File: config.mk
export PLATFORM = ihp-sg13g2
export DESIGN_NAME = cpu_step_ctrl
export DESIGN_NICKNAME = d
export VERILOG_FILES = /design/src/rtl/cpu_board_pkg.sv /design/src/rtl/btn_debounce.sv /design/src/rtl/cpu_step_ctrl.sv
export SDC_FILE = /design/constraint.sdc
export NUM_CORES = 1
export LEC_CHECK = 0
export BUFFER_PORTS_ARGS = -buffer_cell sg13g2_buf_4
export CORE_UTILIZATION = 54
export CTS_BUF_LIST = sg13g2_buf_16
export DETAILED_ROUTE_END_ITERATION = 8
export PLACE_DENSITY = 0.88
export SYNTH_ARGS = -nofsm -noshare
export SYNTH_HDL_FRONTEND = slang
export SYNTH_SLANG_ARGS = --single-unit
File: constraint.sdc
create_clock -name clk -period 1.1 [get_ports clk]
set_input_delay 0.165 -clock clk [delete_from_list [all_inputs] [get_ports clk]]
set_output_delay 0.165 -clock clk [all_outputs]
set_load 0.1 [all_outputs]
File: src/rtl/cpu_board_pkg.sv
// Shared types and constants for the CPU board clock-enable logic.
// Latency: n/a (definitions only).
// Backpressure: n/a.
package cpu_board_pkg;

    typedef enum logic {
        ST_STEP = 1'b0,
        ST_RUN  = 1'b1
    } state_t;

    localparam logic [1:0] SPD_SLOW = 2'd0;
    localparam logic [1:0] SPD_MED  = 2'd1;
    localparam logic [1:0] SPD_FAST = 2'd2;
    localparam logic [1:0] SPD_FULL = 2'd3;

    // Each faster speed drops this many high prescaler bits from its terminal match.
    localparam int SPD_SHIFT_MED  = 4;
    localparam int SPD_SHIFT_FAST = 8;

endpackage

File: src/rtl/btn_debounce.sv
// Two-flop synchronizer, counter debounce and one-cycle press pulse for a raw button.
// Latency: press fires DEBOUNCE_CYCLES+3 cycles after a clean rising input.
// Backpressure: none; release edges produce no pulse.
module btn_debounce #(
    parameter int DEBOUNCE_CYCLES = 1000000
) (
    input  logic clk,
    input  logic rst,
    input  logic btn,
    output logic press
);
    localparam int CW = $clog2(DEBOUNCE_CYCLES + 1);
    localparam logic [CW-1:0] CNT_LAST = CW'(DEBOUNCE_CYCLES - 1);
    localparam logic [CW-1:0] CNT_ONE  = CW'(1);

    logic          sync0;
    logic          sync1;
    logic          stable;
    logic          stable_d;
    logic [CW-1:0] cnt;

    always_ff @(posedge clk) begin
        if (rst) begin
            sync0    <= 1'b0;
            sync1    <= 1'b0;
            stable   <= 1'b0;
            stable_d <= 1'b0;
            cnt      <= '0;
            press    <= 1'b0;
        end else begin
            sync0    <= btn;
            sync1    <= sync0;
            stable_d <= stable;
            press    <= stable & ~stable_d;
            // Any return to the accepted level restarts the stability window.
            if (sync1 != stable) begin
                if (cnt == CNT_LAST) begin
                    stable <= sync1;
                    cnt    <= '0;
                end else begin
                    cnt <= cnt + CNT_ONE;
                end
            end else begin
                cnt <= '0;
            end
        end
    end

endmodule

File: src/rtl/cpu_step_ctrl.sv
// Single-clock CPU step enable: manual single-step or prescaled free-run pulses on cpu_ce.
// Latency: cpu_ce one cycle after a step press; first RUN pulse one cycle after entering RUN.
// Backpressure: none; halt forces STEP and suppresses any pending RUN pulse.
module cpu_step_ctrl
    import cpu_board_pkg::*;
#(
    parameter int DEBOUNCE_CYCLES = 1000000,
    parameter int DIV_WIDTH       = 28,
    parameter int CNT_WIDTH       = 16
) (
    input  logic                 clk,
    input  logic                 rst,
    input  logic                 btn_step,
    input  logic                 btn_run,
    input  logic [1:0]           speed,
    input  logic                 halt,
    output logic                 cpu_ce,
    output logic                 run_mode,
    output logic [CNT_WIDTH-1:0] step_count
);
    localparam logic [DIV_WIDTH-1:0] DIV_ONE = DIV_WIDTH'(1);
    localparam logic [CNT_WIDTH-1:0] CNT_ONE = CNT_WIDTH'(1);

    logic                 step_press;
    logic                 run_press;
    logic                 terminal;
    logic [DIV_WIDTH-1:0] presc;
    state_t               state;

    btn_debounce #(.DEBOUNCE_CYCLES(DEBOUNCE_CYCLES)) u_step_btn (
        .clk   (clk),
        .rst   (rst),
        .btn   (btn_step),
        .press (step_press)
    );

    btn_debounce #(.DEBOUNCE_CYCLES(DEBOUNCE_CYCLES)) u_run_btn (
        .clk   (clk),
        .rst   (rst),
        .btn   (btn_run),
        .press (run_press)
    );

    // speed is read live so a switch change lands on the next matching count.
    always_comb begin
        terminal = 1'b1;
        case (speed)
            SPD_SLOW: terminal = &presc;
            SPD_MED:  terminal = &presc[DIV_WIDTH-SPD_SHIFT_MED-1:0];
            SPD_FAST: terminal = &presc[DIV_WIDTH-SPD_SHIFT_FAST-1:0];
            default:  terminal = 1'b1;
        endcase
    end

    always_ff @(posedge clk) begin
        if (rst) begin
            state      <= ST_STEP;
            presc      <= '0;
            cpu_ce     <= 1'b0;
            step_count <= '0;
        end else begin
            if (cpu_ce) begin
                step_count <= step_count + CNT_ONE;
            end
            case (state)
                ST_STEP: begin
                    presc  <= '0;
                    cpu_ce <= step_press & ~run_press;
                    if (run_press && !halt) begin
                        state <= ST_RUN;
                    end
                end
                ST_RUN: begin
                    if (run_press || halt) begin
                        state  <= ST_STEP;
                        presc  <= '0;
                        cpu_ce <= 1'b0;
                    end else begin
                        presc  <= presc + DIV_ONE;
                        cpu_ce <= terminal;
                    end
                end
                default: begin
                    state  <= ST_STEP;
                    presc  <= '0;
                    cpu_ce <= 1'b0;
                end
            endcase
        end
    end

    assign run_mode = (state == ST_RUN);

endmodule

File: ihp-sg13g2_excerpts/config.mk
# Some lines of ihp-sg13g2/config.mk
# A value set with ?= is a default, which the design's own settings replace.
export DONT_USE_CELLS += \
sg13g2_lgcp_1 \
sg13g2_sighold \
sg13g2_slgcp_1 \
sg13g2_dfrbp_2
export IO_PLACER_V ?= Metal2
export IO_PLACER_H ?= Metal3
export MIN_ROUTING_LAYER    ?= Metal2
export MAX_ROUTING_LAYER    ?= Metal5
File: ihp-sg13g2_excerpts/tech.lef
# Some lines of ihp-sg13g2/lef/sg13g2_tech.lef
LAYER Metal2
  TYPE ROUTING ;
  DIRECTION VERTICAL ;
  PITCH 0.48 ;
  WIDTH 0.20 ;
END Metal2
LAYER Metal3
  TYPE ROUTING ;
  DIRECTION HORIZONTAL ;
  PITCH 0.42 ;
  WIDTH 0.20 ;
END Metal3
LAYER Metal4
  TYPE ROUTING ;
  DIRECTION VERTICAL ;
  PITCH 0.48 ;
  WIDTH 0.20 ;
END Metal4
LAYER Metal5
  TYPE ROUTING ;
  DIRECTION HORIZONTAL ;
  PITCH 0.42 ;
  WIDTH 0.20 ;
END Metal5
# Some lines of ihp-sg13g2/lef/sg13g2_stdcell.lef
SITE CoreSite
  CLASS CORE ;
  SIZE 0.48 BY 3.78 ;
END CoreSite
File: ihp-sg13g2_excerpts/setRC.tcl
# Some lines of ihp-sg13g2/setRC.tcl
# kohm/um and pF/um, for estimates until the routed wires are extracted.
set_layer_rc -layer Metal2 -resistance 2.53519E-03 -capacitance 1.69121E-04
set_layer_rc -layer Metal3 -resistance 1.54329E-03 -capacitance 1.82832E-04
set_layer_rc -layer Metal4 -resistance 6.31424E-04 -capacitance 1.66454E-04
set_layer_rc -layer Metal5 -resistance 6.84051E-04 -capacitance 8.57431E-05
set_wire_rc -signal -resistance 2.07259E-03 -capacitance 1.73072E-04
set_wire_rc -clock -resistance 2.48603E-03 -capacitance 1.44812E-04
File: ihp-sg13g2_excerpts/cells.lib
/* Excerpt of the cell library that the flow read, with its values unchanged. It holds, for a
   selection of cell families, the type with the most instances after synthesis (run 1). It also
   covers part of the worst setup path after synthesis (run 1). Some of that path's arcs have their
   delay table, with only the index points near the path's slews and loads. Of an arc's conditions,
   only those that set its delay on the path are kept. Further tables are examples, with their first
   few index points only. Other cells, attributes and tables are omitted. */
/* ihp-sg13g2/lib/sg13g2_stdcell_typ_1p20V_25C.lib */
library (sg13g2_stdcell_typ_1p20V_25C) {
  delay_model : table_lookup;
  capacitive_load_unit (1,pf);
  leakage_power_unit : "1pW";
  time_unit : "1ns";
  voltage_unit : "1V";
  input_threshold_pct_fall : 50;
  input_threshold_pct_rise : 50;
  nom_temperature : 25;
  nom_voltage : 1.2;
  output_threshold_pct_fall : 50;
  output_threshold_pct_rise : 50;
  slew_lower_threshold_pct_fall : 20;
  slew_lower_threshold_pct_rise : 20;
  slew_upper_threshold_pct_fall : 80;
  slew_upper_threshold_pct_rise : 80;
  operating_conditions (sg13g2_stdcell_typ_1p20V_25C) {
    process : 1;
    temperature : 25;
    voltage : 1.2;
  }
  power_lut_template (POWER_7x7ds1) {
    variable_1 : input_transition_time;
    variable_2 : total_output_net_capacitance;
  }
  lu_table_template (TIMING_DELAY_7x7ds1) {
    variable_1 : input_net_transition;
    variable_2 : total_output_net_capacitance;
  }
  power_lut_template (passive_POWER_7x1ds1) {
    variable_1 : input_transition_time;
  }
  cell (sg13g2_dfrbpq_1) {
    area : 48.9888;
    cell_leakage_power : 510.516;
    pin (Q) {
      direction : "output";
      function : "IQ";
      max_capacitance : 0.3;
      timing () {
        related_pin : "CLK";
        timing_sense : non_unate;
        timing_type : rising_edge;
        cell_rise (TIMING_DELAY_7x7ds1) {
          index_1 ("0.0186, 0.0966");
          index_2 ("0.0648, 0.108, 0.18");
          values ( \
            "0.336742, 0.456284, 0.655461", \
            "0.374646, 0.494267, 0.693571" \
          );
        }
      }
    }
    pin (CLK) {
      direction : "input";
      capacitance : 0.00276968;
      rise_capacitance : 0.00296935;
      fall_capacitance : 0.00253673;
      internal_power () {
        rise_power (passive_POWER_7x1ds1) {
          index_1 ("0.0186, 0.0966, 0.174");
          values ( \
            "0.0110468, 0.0106605, 0.0106869" \
          );
        }
      }
    }
    pin (D) {
      direction : "input";
      capacitance : 0.00141962;
      rise_capacitance : 0.00140953;
      fall_capacitance : 0.00142972;
    }
    pin (RESET_B) {
      direction : "input";
      capacitance : 0.00508666;
      rise_capacitance : 0.00509659;
      fall_capacitance : 0.00507838;
    }
    ff (IQ,IQN) {
      clear : "RESET_B'";
      clocked_on : "CLK";
      next_state : "D";
    }
  }
  cell (sg13g2_nand4_1) {
    area : 10.8864;
    pin (Y) {
      direction : "output";
      function : "!(A*B*C*D)";
      max_capacitance : 0.3;
      timing () {
        related_pin : "B";
        timing_sense : negative_unate;
        timing_type : combinational;
        cell_fall (TIMING_DELAY_7x7ds1) {
          index_1 ("0.3294, 0.6408, 1.263");
          index_2 ("0.001, 0.0234");
          values ( \
            "0.142168, 0.366828", \
            "0.179651, 0.458491", \
            "0.235331, 0.597597" \
          );
        }
      }
    }
    pin (A) {
      direction : "input";
      capacitance : 0.00287103;
      rise_capacitance : 0.00290247;
      fall_capacitance : 0.00283958;
    }
    pin (B) {
      direction : "input";
      capacitance : 0.00301034;
      rise_capacitance : 0.00310698;
      fall_capacitance : 0.00291369;
    }
    pin (C) {
      direction : "input";
      capacitance : 0.00302907;
      rise_capacitance : 0.00313842;
      fall_capacitance : 0.00291972;
    }
    pin (D) {
      direction : "input";
      capacitance : 0.00299934;
      rise_capacitance : 0.00312127;
      fall_capacitance : 0.00287742;
    }
  }
  cell (sg13g2_nor2_1) {
    area : 7.2576;
    cell_leakage_power : 82.9235;
    pin (Y) {
      direction : "output";
      function : "!(A+B)";
      max_capacitance : 0.3;
      timing () {
        related_pin : "B";
        timing_sense : negative_unate;
        timing_type : combinational;
        cell_rise (TIMING_DELAY_7x7ds1) {
          index_1 ("0.0186, 0.0966");
          index_2 ("0.001, 0.0234");
          values ( \
            "0.0354437, 0.167884", \
            "0.0583183, 0.203188" \
          );
        }
      }
    }
    pin (A) {
      direction : "input";
      capacitance : 0.00304068;
      rise_capacitance : 0.00301218;
      fall_capacitance : 0.00306918;
    }
    pin (B) {
      direction : "input";
      capacitance : 0.00291906;
      rise_capacitance : 0.00299277;
      fall_capacitance : 0.00284534;
    }
  }
  cell (sg13g2_nor3_2) {
    area : 16.3296;
    pin (Y) {
      direction : "output";
      function : "!(A+B+C)";
      max_capacitance : 0.6;
      timing () {
        related_pin : "B";
        timing_sense : negative_unate;
        timing_type : combinational;
        cell_rise (TIMING_DELAY_7x7ds1) {
          index_1 ("0.0966, 0.174, 0.3294");
          index_2 ("0.001, 0.0468, 0.078");
          values ( \
            "0.0892436, 0.298488, 0.43628", \
            "0.103805, 0.324675, 0.46273", \
            "0.121817, 0.374676, 0.516109" \
          );
        }
      }
    }
    pin (A) {
      direction : "input";
      capacitance : 0.00575969;
      rise_capacitance : 0.00569391;
      fall_capacitance : 0.00582547;
    }
    pin (B) {
      direction : "input";
      capacitance : 0.0057518;
      rise_capacitance : 0.00575015;
      fall_capacitance : 0.00575344;
    }
    pin (C) {
      direction : "input";
      capacitance : 0.00557185;
      rise_capacitance : 0.00574315;
      fall_capacitance : 0.00540054;
    }
  }
  cell (sg13g2_xor2_1) {
    area : 14.5152;
    cell_leakage_power : 184.817;
    pin (X) {
      direction : "output";
      function : "(A^B)";
      max_capacitance : 0.3;
      timing () {
        related_pin : "B";
        timing_sense : positive_unate;
        timing_type : combinational;
        when : "!A";
        cell_fall (TIMING_DELAY_7x7ds1) {
          index_1 ("0.0966, 0.174");
          index_2 ("0.001, 0.0234");
          values ( \
            "0.112178, 0.174534", \
            "0.133433, 0.197358" \
          );
        }
      }
      internal_power () {
        related_pin : "B";
        rise_power (POWER_7x7ds1) {
          index_1 ("0.0186, 0.0966, 0.174");
          index_2 ("0.001, 0.0234, 0.039");
          values ( \
            "0.00742155, 0.00698425, 0.00675817", \
            "0.00669373, 0.00663575, 0.00648968", \
            "0.00653117, 0.00655329, 0.00644609" \
          );
        }
      }
    }
    pin (A) {
      direction : "input";
      capacitance : 0.00574527;
      rise_capacitance : 0.00581365;
      fall_capacitance : 0.00567688;
    }
    pin (B) {
      direction : "input";
      capacitance : 0.00513561;
      rise_capacitance : 0.00521677;
      fall_capacitance : 0.00505445;
    }
  }
}
* The excerpt's cells in the synthesized netlist (run 1)
** Instances and area
- dfrbpq_1 :: number 96, total area 4702.9 µm²
- nor2_1 :: number 93, total area 675.0 µm²
- xor2_1 :: number 52, total area 754.8 µm²
- nand4_1 :: number 20, total area 217.7 µm²
- nor3_2 :: number 2, total area 32.7 µm²
- other types (23) :: number 181, total area 1888.8 µm²
- total :: number 444, total area 8271.8 µm²

* Cell delays on the worst setup path before layout (run 1)
No wires, ideal clock.
** Launch
- Kind :: register to register
- Launch clock arrival :: 0.0000 ns
** Arcs
- dfrbpq_1 :: arc CLK->Q, transitions rise->rise, input transition 0.0000 ns, load capacitance 0.1144 pF, arc delay 0.4650 ns, arrival at the output 0.4650 ns
- nand4_1 :: arc B->Y, transitions rise->fall, input transition 0.4681 ns, load capacitance 0.0139 pF, arc delay 0.3019 ns, arrival at the output 0.7669 ns
- nor3_2 :: arc B->Y, transitions fall->rise, input transition 0.2500 ns, load capacitance 0.0265 pF, arc delay 0.2443 ns, arrival at the output 1.0112 ns
- nand4_1 :: arc D->Y, transitions rise->fall, input transition 0.2176 ns, load capacitance 0.0050 pF, arc delay 0.1684 ns, arrival at the output 1.1795 ns
- xor2_1 :: arc B->X, transitions fall->fall, input transition 0.1596 ns, load capacitance 0.0028 pF, arc delay 0.1347 ns, arrival at the output 1.3143 ns
- nor2_1 :: arc B->Y, transitions fall->rise, input transition 0.0888 ns, load capacitance 0.0014 pF, arc delay 0.0586 ns, arrival at the output 1.3729 ns
** End of the path
- Data arrival time :: 1.3729 ns
- Data required time :: 0.9761 ns
- Setup slack :: -0.3968 ns

==> flow_metrics.tcl, run 1 <==
set metrics [dict create \
    start_util 0.554 \
    hold_path_end "u_run_btn.sync0" \
    ys_warn_count 1 \
    final_cell_mix "96 x tiehi, 78 x buf_1, 78 x dfrbpq_1" \
    h-tree-depth 4 \
    drc_errors 0 \
    synth-seq-cells 96 \
    cp-end-kind "flop" \
    grt_pass1_vias 3727 \
    reg2reg_to "presc[18]" \
    nFillCells 514 \
    finalSetupTns_ns -7.49 \
    root_buffer "buf_16" \
    cp_max_fo 4 \
    rr_worst_depth 8 \
    cts_buffer_depth 2 \
    routed_via_density 6.13 \
    arrival_ns 1.45 \
    num-nets-final 675 \
    vias 4149 \
    final_cells 677 \
    drive_gt1_frac 0.216 \
    holdPathStages 2 \
    worst_slew_pin_slew_ns 0.358 \
    die-area_um2 25200 \
    drt_pass1_iterations 5 \
    p_leak_nw 331 \
    die_w_um 159 \
    syn-instance-count 444 \
    clock_sinks 96 \
    p_per_area_nw_per_um2 737 \
    slew_headroom 0.857 \
    path_class "flop to flop" \
    place_congestion 0.477 \
    diodes 0 \
    worstHoldPathType "input pin to flop" \
    detailedPlace.worstSlack_ns -0.0942 \
    io_buffers 24 \
    clkLatencyLatePin_ns 0.22 \
    synth_area_per_cell_um2 18.6 \
    status "finished, violations left" \
    crit_path_cell_trace "nand4_1, buf_4, nor4_2, buf_2, buf_8, nand3_1, xor2_1, nor2_1" \
    die_h_um 159 \
    synth_flop_cell "dfrbpq_1" \
    antenna_found_initial 0 \
    yosys.cell_types.count 28 \
    period_share 1.26 \
    finalHoldViolations 0 \
    cap_violations 0 \
    drv_fanout 1 \
    r2r-start "presc[0]" \
    core_area_um2 14900 \
    critPathTopFamily "simple AND/OR/NAND/NOR gates" \
    finalSetupViolCount 68 \
    violations "max-fanout violations, negative setup slack" \
    grt_pass1_wl_mm 24.2 \
    setup_ws_ns -0.284 \
    wire_per_inst_um 28.1 \
    crit_path_top_delay_cell "dfrbpq_2" \
    cts.clk_slew.worst_paths_ns 0.03 \
    path_buf_inv 3 \
    fmax_mhz 723 \
    track_usage 0.0825 \
    cts_tree "built" \
    numCtsBuffers 17 \
    dp_hpwl_mm 9.12 \
    dp.cells 618 \
    syn-cell-area_um2 8270 \
    min_period_ns 1.38 \
    slowest_delay_ns 0.19 \
    ios 25 \
    drt-total-wl_mm 19.0 \
    nWellTaps 0 \
    required_ns 1.17 \
    drtIter0Drc 357 \
    irDropWorstVdd_mv 8.45 \
    start_kind "flop" \
    synthToLayoutAreaGrowth_pct 35.3 \
    postRouteAntennaNets 0 \
    reg2reg_slack_ns -0.28 \
    ys_seq_area_frac 0.569 \
    utilization 0.750 \
    rsz0062_at_grt "yes" \
    overflow 0 \
    grt_start_max_net_pins 17 \
    slew_viol_final 0 \
    p_total_mw 8.25 \
    skew_ns 0.00992 \
    fp-row-count 32 \
    min-delay-start "btn_run" \
    final_common_cell "tiehi" \
]
## cell usage after synthesis (all sizes together), types with 2 or more instances
| cell type | n | area, um2 |
|---|---|---|
| and4 | 4 | 58.1 |
| xnor2 | 32 | 464 |
| inv | 13 | 70.8 |
| nor4 | 12 | 152 |
| xor2 | 52 | 755 |
| and2 | 8 | 72.6 |
| nand2 | 28 | 203 |
| buf | 22 | 256 |
| mux2 | 2 | 36.3 |
| nor3 | 9 | 96.2 |
| dfrbpq | 96 | 4700 |
| nand3 | 24 | 218 |
| nor2b | 12 | 109 |
| nand2b | 3 | 27.2 |
| and3 | 6 | 76.2 |
| a21oi | 2 | 18.1 |
| nand4 | 20 | 218 |
| nor2 | 95 | 697 |
## how the worst max path moves through the flow
stage / startpoint / endpoint / slack [ns] / cells past startpoint
after floorplan: cpu_ce / step_count[11] / -0.17 / 5
after global placement: presc[3] / presc[27] / -0.04 / 7
after detailed placement: presc[3] / presc[19] / -0.09 / 7
after CTS: presc[3] / presc[19] / -0.08 / 8
after global routing: presc[0] / presc[18] / -0.35 / 8
final: presc[0] / presc[18] / -0.28 / 8
## cell families (layout without fill, tap and decap cells)
family / after synthesis / after routing / synth area share
AOI/OAI and AO/OA: 2 / 2 / 0.00219
xor gates and xnor gates: 84 / 84 / 0.147
buffers and inverters: 35 / 173 / 0.0395
and+or+nand+nor: 224 / 224 / 0.237
other: 1 / 96 / 0.000877
DFF: 96 / 96 / 0.569
muxes: 2 / 2 / 0.00439
## per-layer routing
layer | global-route usage | vias up | routed length [um]
Metal5 | 0 | - | 22
Metal4 | 0.00392 | 4 | 2290
Metal1 | - | 1882 | -
Metal3 | 0.101 | 286 | 6570
Metal2 | 0.243 | 1977 | 10100
## power by group
part	switching [mW]	internal, mW
clock network	1.13	2.26
registers	0.00237	4.74
logic	0.0842	0.0302
## final cells by class
type                       instances  area, um2  area share
sequential                        96       4740       0.423
clock inverter                    11       59.9     0.00535
multi-input combinational        312       3460       0.309
inverter                          13       70.8     0.00632
timing repair buffer             132       1400       0.125
tie                               96        697      0.0623
clock buffer                      17        771      0.0689
## timing repair
item | in CTS | in global routing
pin swaps | 14 | 43
setup buffers | 16 | 18
hold endpoints to repair | 0 | 0
resized for setup | 13 | 58
hold buffers | 0 | 0
setup endpoints to repair | 52 | 70
cloned | 0 | 0
## metrics by stage
stage / area [um2] / hold slack, ns
floorplan: 9070 / 0.214
global placement: 9750 / 0.218
detailed placement: 9750 / 0.222
CTS: 10800 / 0.0873
global route: 11200 / 0.0868
finish: 11200 / 0.105
## state kept, by name, indices dropped and copies added, names as in the netlist
name	count
u_step_btn.sync0	1
u_run_btn.stable	1
u_run_btn.press	1
u_step_btn.press	1
u_step_btn.stable_d	1
step_count	16
u_run_btn.sync1	1
u_step_btn.sync1	1
u_step_btn.stable	1
u_run_btn.cnt	20
run_mode	1
presc	28
u_run_btn.sync0	1
cpu_ce	1
u_run_btn.stable_d	1
u_step_btn.cnt	20
## worst register-to-register path, delay by kind of cell (launching register included)
kind | cells | stage delay (ns)
and+or+nand+nor | 4 | 0.52
buffers and inverters | 3 | 0.38
DFF | 1 | 0.19
xor gates and xnor gates | 1 | 0.14
Note: power is estimated with default switching activity, not from simulation.
==> run 2: changes to the inputs <==
RECOVER_POWER = 25   (was unset)
SKIP_CTS_REPAIR_TIMING = 1   (was unset)
==> flow_metrics.tcl, run 2 (synthesis gave the netlist of run 1 again) <==
set metrics [dict create \
    die_w_um 159 \
    antenna_found_initial 0 \
    drv_fanout 1 \
    rr_worst_depth 7 \
    clkLatencyLatePin_ns 0.22 \
    setup_ws_ns -0.201 \
    status "finished, violations left" \
    dp_hpwl_mm 9.12 \
    track_usage 0.0750 \
    fmax_mhz 768 \
    nWellTaps 0 \
    finalSetupViolCount 62 \
    diodes 0 \
    switching_share 0.144 \
    wl_metal4_mm 1.59 \
    irDropWorstVdd_mv 8.61 \
    final_cell_mix "96 x tiehi, 90 x buf_1, 83 x dfrbpq_1" \
    largest_register_ffs 28 \
    grt_start_max_net_pins 17 \
    postRouteAntennaNets 0 \
    start_util 0.554 \
    path_class "flop to flop" \
    overflow 0 \
    die_h_um 159 \
    skew_ns 0.00833 \
    arrival_ns 1.39 \
    drc_errors 0 \
    h-tree-depth 4 \
    die-area_um2 25200 \
    core_area_um2 14900 \
    period_share 1.18 \
    numCtsBuffers 17 \
    wl_metal3_mm 5.58 \
    dr.max_layer_used "Metal5" \
    start_kind "flop" \
    holdPathStages 2 \
    routed_via_density 5.80 \
    grt_pass1_wl_mm 22.3 \
    num-nets-final 677 \
    cts_tree "built" \
    clock_sinks 96 \
    top_register "presc" \
    r2r-start "presc[2]" \
    reg_top3 "presc: 28 flops, u_run_btn.cnt: 20 flops, u_step_btn.cnt: 20 flops" \
    dp.cells 618 \
    final_cells 679 \
    io_buffers 24 \
    drt_pass1_iterations 4 \
    root_buffer "buf_16" \
    p_per_area_nw_per_um2 737 \
    required_ns 1.19 \
    reg2reg_to "presc[23]" \
    grt_pass1_vias 3566 \
    synthToLayoutAreaGrowth_pct 34.6 \
    hold_ws_ns 0.103 \
    ios 25 \
    worstHoldPathType "input pin to flop" \
    rsz0062_at_grt "yes" \
    min_period_ns 1.30 \
    p_leak_nw 334 \
    clock_power_share 0.409 \
    worst_slew_pin_slew_ns 0.440 \
    drive_gt1_frac 0.196 \
    place_congestion 0.477 \
    seqPwrFrac 0.578 \
    cap_violations 0 \
    p_sw_mw 1.18 \
    p_total_mw 8.21 \
    fp-row-count 32 \
    drtIter0Drc 395 \
    drt-total-wl_mm 17.2 \
    slew_viol_final 0 \
    slew_headroom 0.824 \
    cts_buffer_depth 2 \
    intPower_mw 7.03 \
    cts.clk_slew.worst_paths_ns 0.03 \
    violations "max-fanout violations, negative setup slack" \
    final_common_cell "tiehi" \
    cp-end-kind "flop" \
    metal2_length_mm 10.0 \
    min-delay-start "btn_run" \
    vias 3938 \
    crit_start "presc[2]" \
    reg2reg_slack_ns -0.20 \
    pwr-share-comb 0.013 \
    finalHoldViolations 0 \
    cp_max_fo 4 \
    hold_path_end "u_run_btn.sync0" \
    wire_per_inst_um 25.4 \
]
[run 2: cell count changes in the layout (fill, tap and decap cells not counted), moves of 2 or more]
| cell | change |
|---|---|
| nand2_1 | +5 |
| nor4_2 | +2 |
| nor2_1 | -3 |
| nor4_1 | -2 |
| buf_8 | -4 |
| buf_4 | -2 |
| nand2_2 | -5 |
| dfrbpq_1 | +5 |
| buf_1 | +12 |
| nor2_2 | +3 |
| buf_2 | -4 |
| dfrbpq_2 | -5 |
[run 2: power groups by stage]
stage          logic [mW]  registers [mW]  clock network [mW]
6_report            0.108            4.74                3.36
3_5_place_dp       0.0796            4.78                   0
3_3_place_gp       0.0779            4.78                   0
2_1_floorplan      0.0635            4.78                   0
4_1_cts            0.0813            4.74                3.35
5_1_grt             0.121            4.74                3.52
[run 2: layout make-up]
cell class	count	area (um2)
Inverter	13	70.8
Multi-Input combinational cell	312	3480
Clock inverter	11	59.9
Timing Repair Buffer	134	1330
Tie cell	96	697
Clock buffer	17	771
Sequential cell	96	4730
Fill cell	508	3790
[run 2: per-stage QoR]
stage          setup TNS [ns]  worst slack, ns   util  cell area (um2)
5_1_grt                 -7.96           -0.314  0.746            11100
3_3_place_gp           -0.371          -0.0351  0.653             9750
3_5_place_dp            -1.30          -0.0942  0.653             9750
4_1_cts                 -2.57           -0.147  0.709            10600
6_report                -3.07           -0.201  0.746            11100
2_1_floorplan           -1.06           -0.174      -             9070
[run 2: layer usage]
metal   vias up  GRT usage
Metal4        2    0.00357
Metal2     1830      0.219
Metal1     1887          -
Metal3      219     0.0937
Metal5        -          0
[run 2: worst max-delay path, stage by stage, from the launching register on]
cell and delay, ns:
dfrbpq_1 0.19, nand4_1 0.13, buf_4 0.11, nor4_2 0.19, buf_2 0.16, nand4_1 0.16
xor2_1 0.15, nor2_1 0.08
[run 2: worst max path at each step]
| stage | end | cells after the start |
|---|---|---|
| finish | presc[23] | 7 |
| global route | presc[23] | 7 |
| CTS | presc[23] | 7 |
| detailed placement | presc[19] | 7 |
| global placement | presc[27] | 7 |
| floorplan | step_count[11] | 5 |
